--- src/rtl/instruction_memory.sv ---
// instruction_memory: word-addressed instruction store with a registered read port and a load port
module instruction_memory #(
  parameter int unsigned DataWidth = 16,
  parameter int unsigned AddrBits  = 16,
  parameter int unsigned Depth     = 256,
  parameter string       InitFile  = ""
) (
  input  logic                 CLK,
  input  logic                 RST_N,
  input  logic [AddrBits-1:0]  ReadAddr,
  output logic [DataWidth-1:0] ReadData,
  input  logic                 WriteEn,
  input  logic [AddrBits-1:0]  WriteAddr,
  input  logic [DataWidth-1:0] WriteData,
  output logic                 AddrErr
);
  localparam int unsigned IdxBits = (Depth > 1) ? $clog2(Depth) : 1;
  logic [DataWidth-1:0] mem [Depth];
  logic                 rd_ok;
  logic                 wr_ok;
  logic [IdxBits-1:0]   rd_idx;
  logic [IdxBits-1:0]   wr_idx;
  always_comb begin
    rd_ok  = 32'(ReadAddr) < Depth;
    wr_ok  = 32'(WriteAddr) < Depth;
    rd_idx = ReadAddr[IdxBits-1:0];
    wr_idx = WriteAddr[IdxBits-1:0];
  end
  initial for (int i = 0; i < int'(Depth); i++) mem[i] = '0;
  always @(posedge CLK) if (RST_N && WriteEn && wr_ok) mem[wr_idx] <= WriteData;
  always_ff @(posedge CLK or negedge RST_N) begin
    if (!RST_N) begin
      ReadData <= '0;
      AddrErr  <= 1'b0;
    end else begin
      ReadData <= rd_ok ? mem[rd_idx] : '0;
      AddrErr  <= !rd_ok;
    end
  end
endmodule

--- config.mk ---
export PLATFORM = asap7
export DESIGN_NAME = instruction_memory
export DESIGN_NICKNAME = d
export VERILOG_FILES = /design/src/rtl/instruction_memory.sv
export SDC_FILE = /design/constraint.sdc
export NUM_CORES = 2
export LEC_CHECK = 0
export ABC_CLOCK_PERIOD_IN_PS = 295
export BUFFER_PORTS_ARGS = -buffer_cell BUFx2_ASAP7_75t_R
export CORE_ASPECT_RATIO = 1.75
export CORE_MARGIN = 3
export CORE_UTILIZATION = 40
export CORNER = BC
export DETAILED_ROUTE_END_ITERATION = 8
export SLEW_MARGIN = 20
export SYNTH_ARGS = -nofsm -noshare
export SYNTH_HDL_FRONTEND = slang
export SYNTH_SLANG_ARGS = --single-unit
--- constraint.sdc ---
# times in ps, capacitances in fF
create_clock -name CLK -period 295 [get_ports CLK]
set_input_delay 44.25 -clock CLK [delete_from_list [all_inputs] [get_ports CLK]]
set_output_delay 44.25 -clock CLK [all_outputs]
set_load 1 [all_outputs]
Word level (Yosys, flattened, before mapping)
Memory sizes are Yosys's and may differ from the RTL's.
Cells that the tools add are included.
{"block": "word_totals", "input_bits": 51, "mem_bits_rw": 4096, "out_inout_bits": 17, "wordCells": 11, "memories": 1, "reg_bits": 17}
{"block": "op_classes", "reduce_logical": 3, "n_lt_le_gt_ge": 2, "n_mux": 3}
{"name": "mem", "depth": 256, "word_bits": 16, "read_ports": 1, "rd_clocked_by_memory_dff": 0, "write_ports": 1, "line_no": "18", "text": "logic [DataWidth-1:0] mem [Depth];"}
{"op": "$lt A16 B9 Y1 const B", "n": 2}
{"op": "$mux W16", "n": 1}
{"op": "$logic_and A1 B1 Y1", "n": 2}
{"op": "$mux W1", "n": 2}
{"op": "$logic_not A1 Y1", "n": 1}

Depth between registers and ports, before layout
{"block": "depth", "ltp_word": 4, "ltp_mapped": 12, "depth_no_buf": 7}

Worst setup path after synthesis
No wires, ideal clock.
{"block": "synth_path", "path_kind": "in2reg", "startpoint": "input WriteAddr[8]", "endpoint": "memory mem[54][0]", "slack_ps": 29.0, "setup_ps": 15.1, "arrival_time_ps": 250.9, "path_buffers": 3, "required_ps": 279.9, "path_stages": 10, "cell_sequence": "OR4x1 > OR5x1 > NOR2x2 > NAND2x1 > BUFx3 > OR2x2 > BUFx3 > BUFx3 > NAND2x1 > OA21x2"}
{"block": "synth_between", "elab_chain_len": 4}
{"element": "from (decl)", "line_no": "13", "text": "input logic [AddrBits-1:0] WriteAddr,"}
{"element": "$lt A16 B9 Y1", "line_no": "25", "text": "wr_ok = 32'(WriteAddr) < Depth;"}
{"element": "$logic_and A1 B1 Y1", "line_no": "30", "text": "always @(posedge CLK) if (RST_N && WriteEn && wr_ok) mem[wr_idx] <= WriteData;"}
{"element": "$mux W1", "line_no": "30"}
{"element": "$mux W1 (not written as such)", "line_no": "30"}
{"element": "to (decl)", "line_no": "18"}
Every way passes these cells.

Final worst setup path
{"block": "layout_path", "startpoint": "input ReadAddr[0]", "endpoint": "register ReadData[8]"}
{"block": "layout_between", "elab_chain_len": 2, "word_cells_on_any_way": 3, "classes_between": "order compare: 1; mux: 1; memory: 1"}
{"element": "from (decl)", "line_no": "10", "text": "input logic [AddrBits-1:0] ReadAddr,"}
{"element": "$mem_v2 Z256 W16 / $lt A16 B9 Y1 (equally long branches)"}
{"element": "$mux W16 *", "line_no": "36", "text": "ReadData <= rd_ok ? mem[rd_idx] : '0;"}
{"element": "to (signal assigned)", "line_no": "36"}
{"element": "to (decl)", "line_no": "11", "text": "output logic [DataWidth-1:0] ReadData,"}
Mark *: on every way between the ends. The rest lies on a longest branch, timed or not.

==> results.md <==
- Worst-case clock buffer depth: 4
- Cell area after synthesis: 2830 um^2
- Power Dens Cells: ~14,000 nW/um^2
- First-pass iteration count of the detailed router: 6
- Detail Placement HPWL: 62.4 mm
- Final Net Count: 21,400
- DIE AREA: 8160 um^2
- IO Pins: between 60 and 70
- Unique masters post-synth: 42
- Global-route M4 utilization: 0.0198
- M3 demand-to-capacity share in global routing: 0.285
- Clock-pin transition on the worst setup and hold timing paths: 18 ps
- Vias per inst: 8.72
- Number of buffers created by CTS: between 150 and 200
- CP Data Required Time: 397 ps
- Depth of the worst register-to-register path: 9
- Worst-skew pair later-pin latency: 125 ps
- Wire length reported by the detailed router: 86.1 mm
- Number of vias in the routed layout: between 150k and 200k
- Height of the chip: about 120 um
- Smallest setup slack after layout: -20.7 ps
- Antenna cells: 0
- Library cell used as clock root buffer: BUFx24_ASAP7_75t_R
- Hold path cells: 6
- Clock period minus worst slack: 316 ps
- Number of global-route vias before repair: 169,000
- Leakage power: 2.32 uW
- Post-DRT Antenna Nets: 0
- Clock sinks: between 4,000 and 5,000
- Prevailing post-synth register cell: DFFHQNx1_ASAP7_75t_R
- Total length of routed M3 wires: 47.4 mm
- Final number of hold-violating endpoints: 0
- Final slew viol count: 0
- Port bufs: 67
- All-Layer GR Usage: 0.121
- Setup Crit Path Kind: input port to register
- Critical path data arrival time: 418 ps
- Average cell area after synthesis: between 0.1 and 0.15 um^2
- Worst hold-check path type: input port to register
- Routed wl M4: 7.06 mm
- Slew @ Worst Pin: 247 ps
- Largest net degree at the start of global routing: 55
- Placeable core region: 7050 um^2
- M2 capacity usage during global routing: 0.242
- Leftover overflow at the end of global routing: 0
- Starting DRC count in detailed routing: 3,827
- # Max-Cap Violations: 0
- WL/cell: 3.79 um
- Width of the die: about 70 um
- Outcome: complete, but fails checks
- Post-Route Setup TNS: -158 ps
- Cells after Synth: about 21,000
- CTS tree: done
- Worst ir drop on vdd: 8840 uV
- Worst-path fanout max: 21
- Floorplan row count: slightly above 400
- Sort of element at the end of the critical path: register
- Global-route wire length before repair: 118 mm
- Type of origin of the critical path: input port
- Initial core utilization: 0.401
- Max Clk Rate: 3170 MHz
- WL M2: about 28 mm
- Period utilisation layout: 1.07
- Share of the yosys chip area belonging to registers: 0.424
- Slew headroom: 0.227
- Setup repair after global routing missed its margin: no
- Setup-violating endpoint count in the final report: 16
- DRC violations left: 0
- Post-synth ARST share: 0.00413
- Routability-driven placement congestion ratio: ~0.63
- Number of flip-flops and latches in the synthesized netlist: 4,113
- Busiest grt layer: M3
- Violated checks: setup timing
- Synthesis Warnings: 1
- Layout area overhead: 7.86%
- Share of final-layout standard cells stronger than drive strength 1: 0.457
- H-tree Lvls: 4
- Worst slack on hold paths: 29.5 ps
- Worst Skew: 13.6 ps
==> per-layer routing <==
metal  vias up  part of all wire
M7           -            0.0017
M6          36           0.00031
M5          36             0.037
M4         934             0.082
M3       10200              0.55
M2      116000              0.33
M1       71300                 -
==> layout make-up <==
cell class | count | area [um^2]
Clock buffer | 295 | 104
Clock inverter | 54 | 8.34
Fill cell | 32900 | 4000
Inverter | 595 | 26.4
Multi-Input combinational cell | 14100 | 1420
Sequential cell | 4113 | 1200
Tap cell | 1235 | 36.0
Tie cell | 17 | 0.744
Timing Repair Buffer | 2332 | 256
==> cell families (layout without fill, tap and decap cells) <==
group / after synthesis / after routing / share of synthesized area
other: 1 / 17 / 0.0000155
buffers and inverters: 2928 / 3276 / 0.0743
flip-flops: 4113 / 4113 / 0.424
AO/OA/AOI/OAI: 7219 / 7219 / 0.288
AND/OR/NAND/NOR: 6871 / 6871 / 0.214
==> layout by cell type, fill, tap and decap left out, drive strengths merged <==
| master | netlist | final |
|---|---|---|
| OR2 | 1081 | 1081 |
| OA33 | 120 | 120 |
| AO221 | 180 | 180 |
| AO21 | 623 | 623 |
| OA211 | 1031 | 1031 |
| BUF | 2333 | 2627 |
| INV | 595 | 637 |
| OA221 | 88 | 88 |
| NOR2 | 12 | 12 |
| OA22 | 14 | 14 |
| AO222 | 6 | 6 |
| AO33 | 90 | 90 |
| AO31 | 6 | 6 |
| OAI22 | 8 | 8 |
| AOI21 | 14 | 14 |
| NAND2 | 5029 | 5029 |
| AO211 | 18 | 18 |
| CKINVDC | 0 | 12 |
| AOI22 | 5 | 5 |
| DFFASRHQN | 17 | 17 |
| OA31 | 5 | 5 |
| AND2 | 545 | 545 |
| AO22 | 1 | 1 |
| OA21 | 4119 | 4119 |
| DFFHQN | 4096 | 4096 |
| AND3 | 16 | 16 |
| AND4 | 3 | 3 |
| TIEHI | 1 | 17 |
| NAND3 | 2 | 2 |
| OAI21 | 450 | 450 |
| AOI211 | 416 | 416 |
| AO32 | 25 | 25 |
| OR5 | 2 | 2 |
| OR4 | 121 | 121 |
| OR3 | 60 | 60 |
==> final timing paths <==
kind	start	to	slack [ps]
max in group asynchronous	RST_N	ReadData[10]	187
min in group asynchronous	RST_N	ReadData[9]	55
worst max-delay path	ReadAddr[0]	ReadData[8]	-21
worst max register to register	mem[74][9]	ReadData[9]	43
worst min register to register	mem[127][5]	mem[127][5]	44
worst min-delay path	WriteData[10]	mem[133][10]	29
==> cell usage after synthesis (all sizes together) (180+ instances only) <==
master  instances  area [um^2]
OA211        1031          120
OR2          1081         94.6
AOI211        416         72.8
INV           595         26.1
BUF          2333          184
AO221         180         26.2
NAND2        5029          441
AO21          623         54.5
DFFHQN       4096         1190
OA21         4119          420
OAI21         450         52.5
AND2          545         47.7
==> timing repair <==
action / CTS / global route
pin swaps: 0 / 0
setup endpoints to repair: 17 / 3
cloned: 0 / 0
hold buffers: 182 / 0
resized for setup: 17 / 2
setup buffers: 0 / 2
endpoints found under the hold margin: 3120 / 0
==> metrics by stage <==
step	setup slack (ps)	total power [uW]	cells	area, um^2	util
3_5_place_dp	-103	25100	22200	2930	0.415
3_3_place_gp	-104	25200	22200	2930	0.415
2_1_floorplan	29.0	24000	21100	2830	-
5_1_grt	3.55	43600	22700	3050	0.433
6_report	-20.7	43000	22700	3050	0.433
4_1_cts	-14.3	43100	22700	3050	0.433
==> critical path, stage by stage <==
cell and delay (ps):
BUFx8_ASAP7_75t_R 19, BUFx6f_ASAP7_75t_R 24, INVx13_ASAP7_75t_R 8, BUFx6f_ASAP7_75t_R 37
BUFx3_ASAP7_75t_R 29, BUFx6f_ASAP7_75t_R 22, OA211x2_ASAP7_75t_R 29, AOI211x1_ASAP7_75t_R 16
OA221x2_ASAP7_75t_R 22, AOI211x1_ASAP7_75t_R 14, BUFx2_ASAP7_75t_R 23, OA21x2_ASAP7_75t_R 19
BUFx2_ASAP7_75t_R 16, AOI22x1_ASAP7_75t_R 10, BUFx2_ASAP7_75t_R 15
==> flip-flops by register name, summed over array words and instances, names as in the netlist <==
name / count
ReadData: 16
mem: 4096
AddrErr: 1
==> where the power goes <==
group	switching [uW]	internal, uW
registers	3.94	20800
logic	2180	1410
clock network	7840	10700
Power figures use the tool's default switching activity.
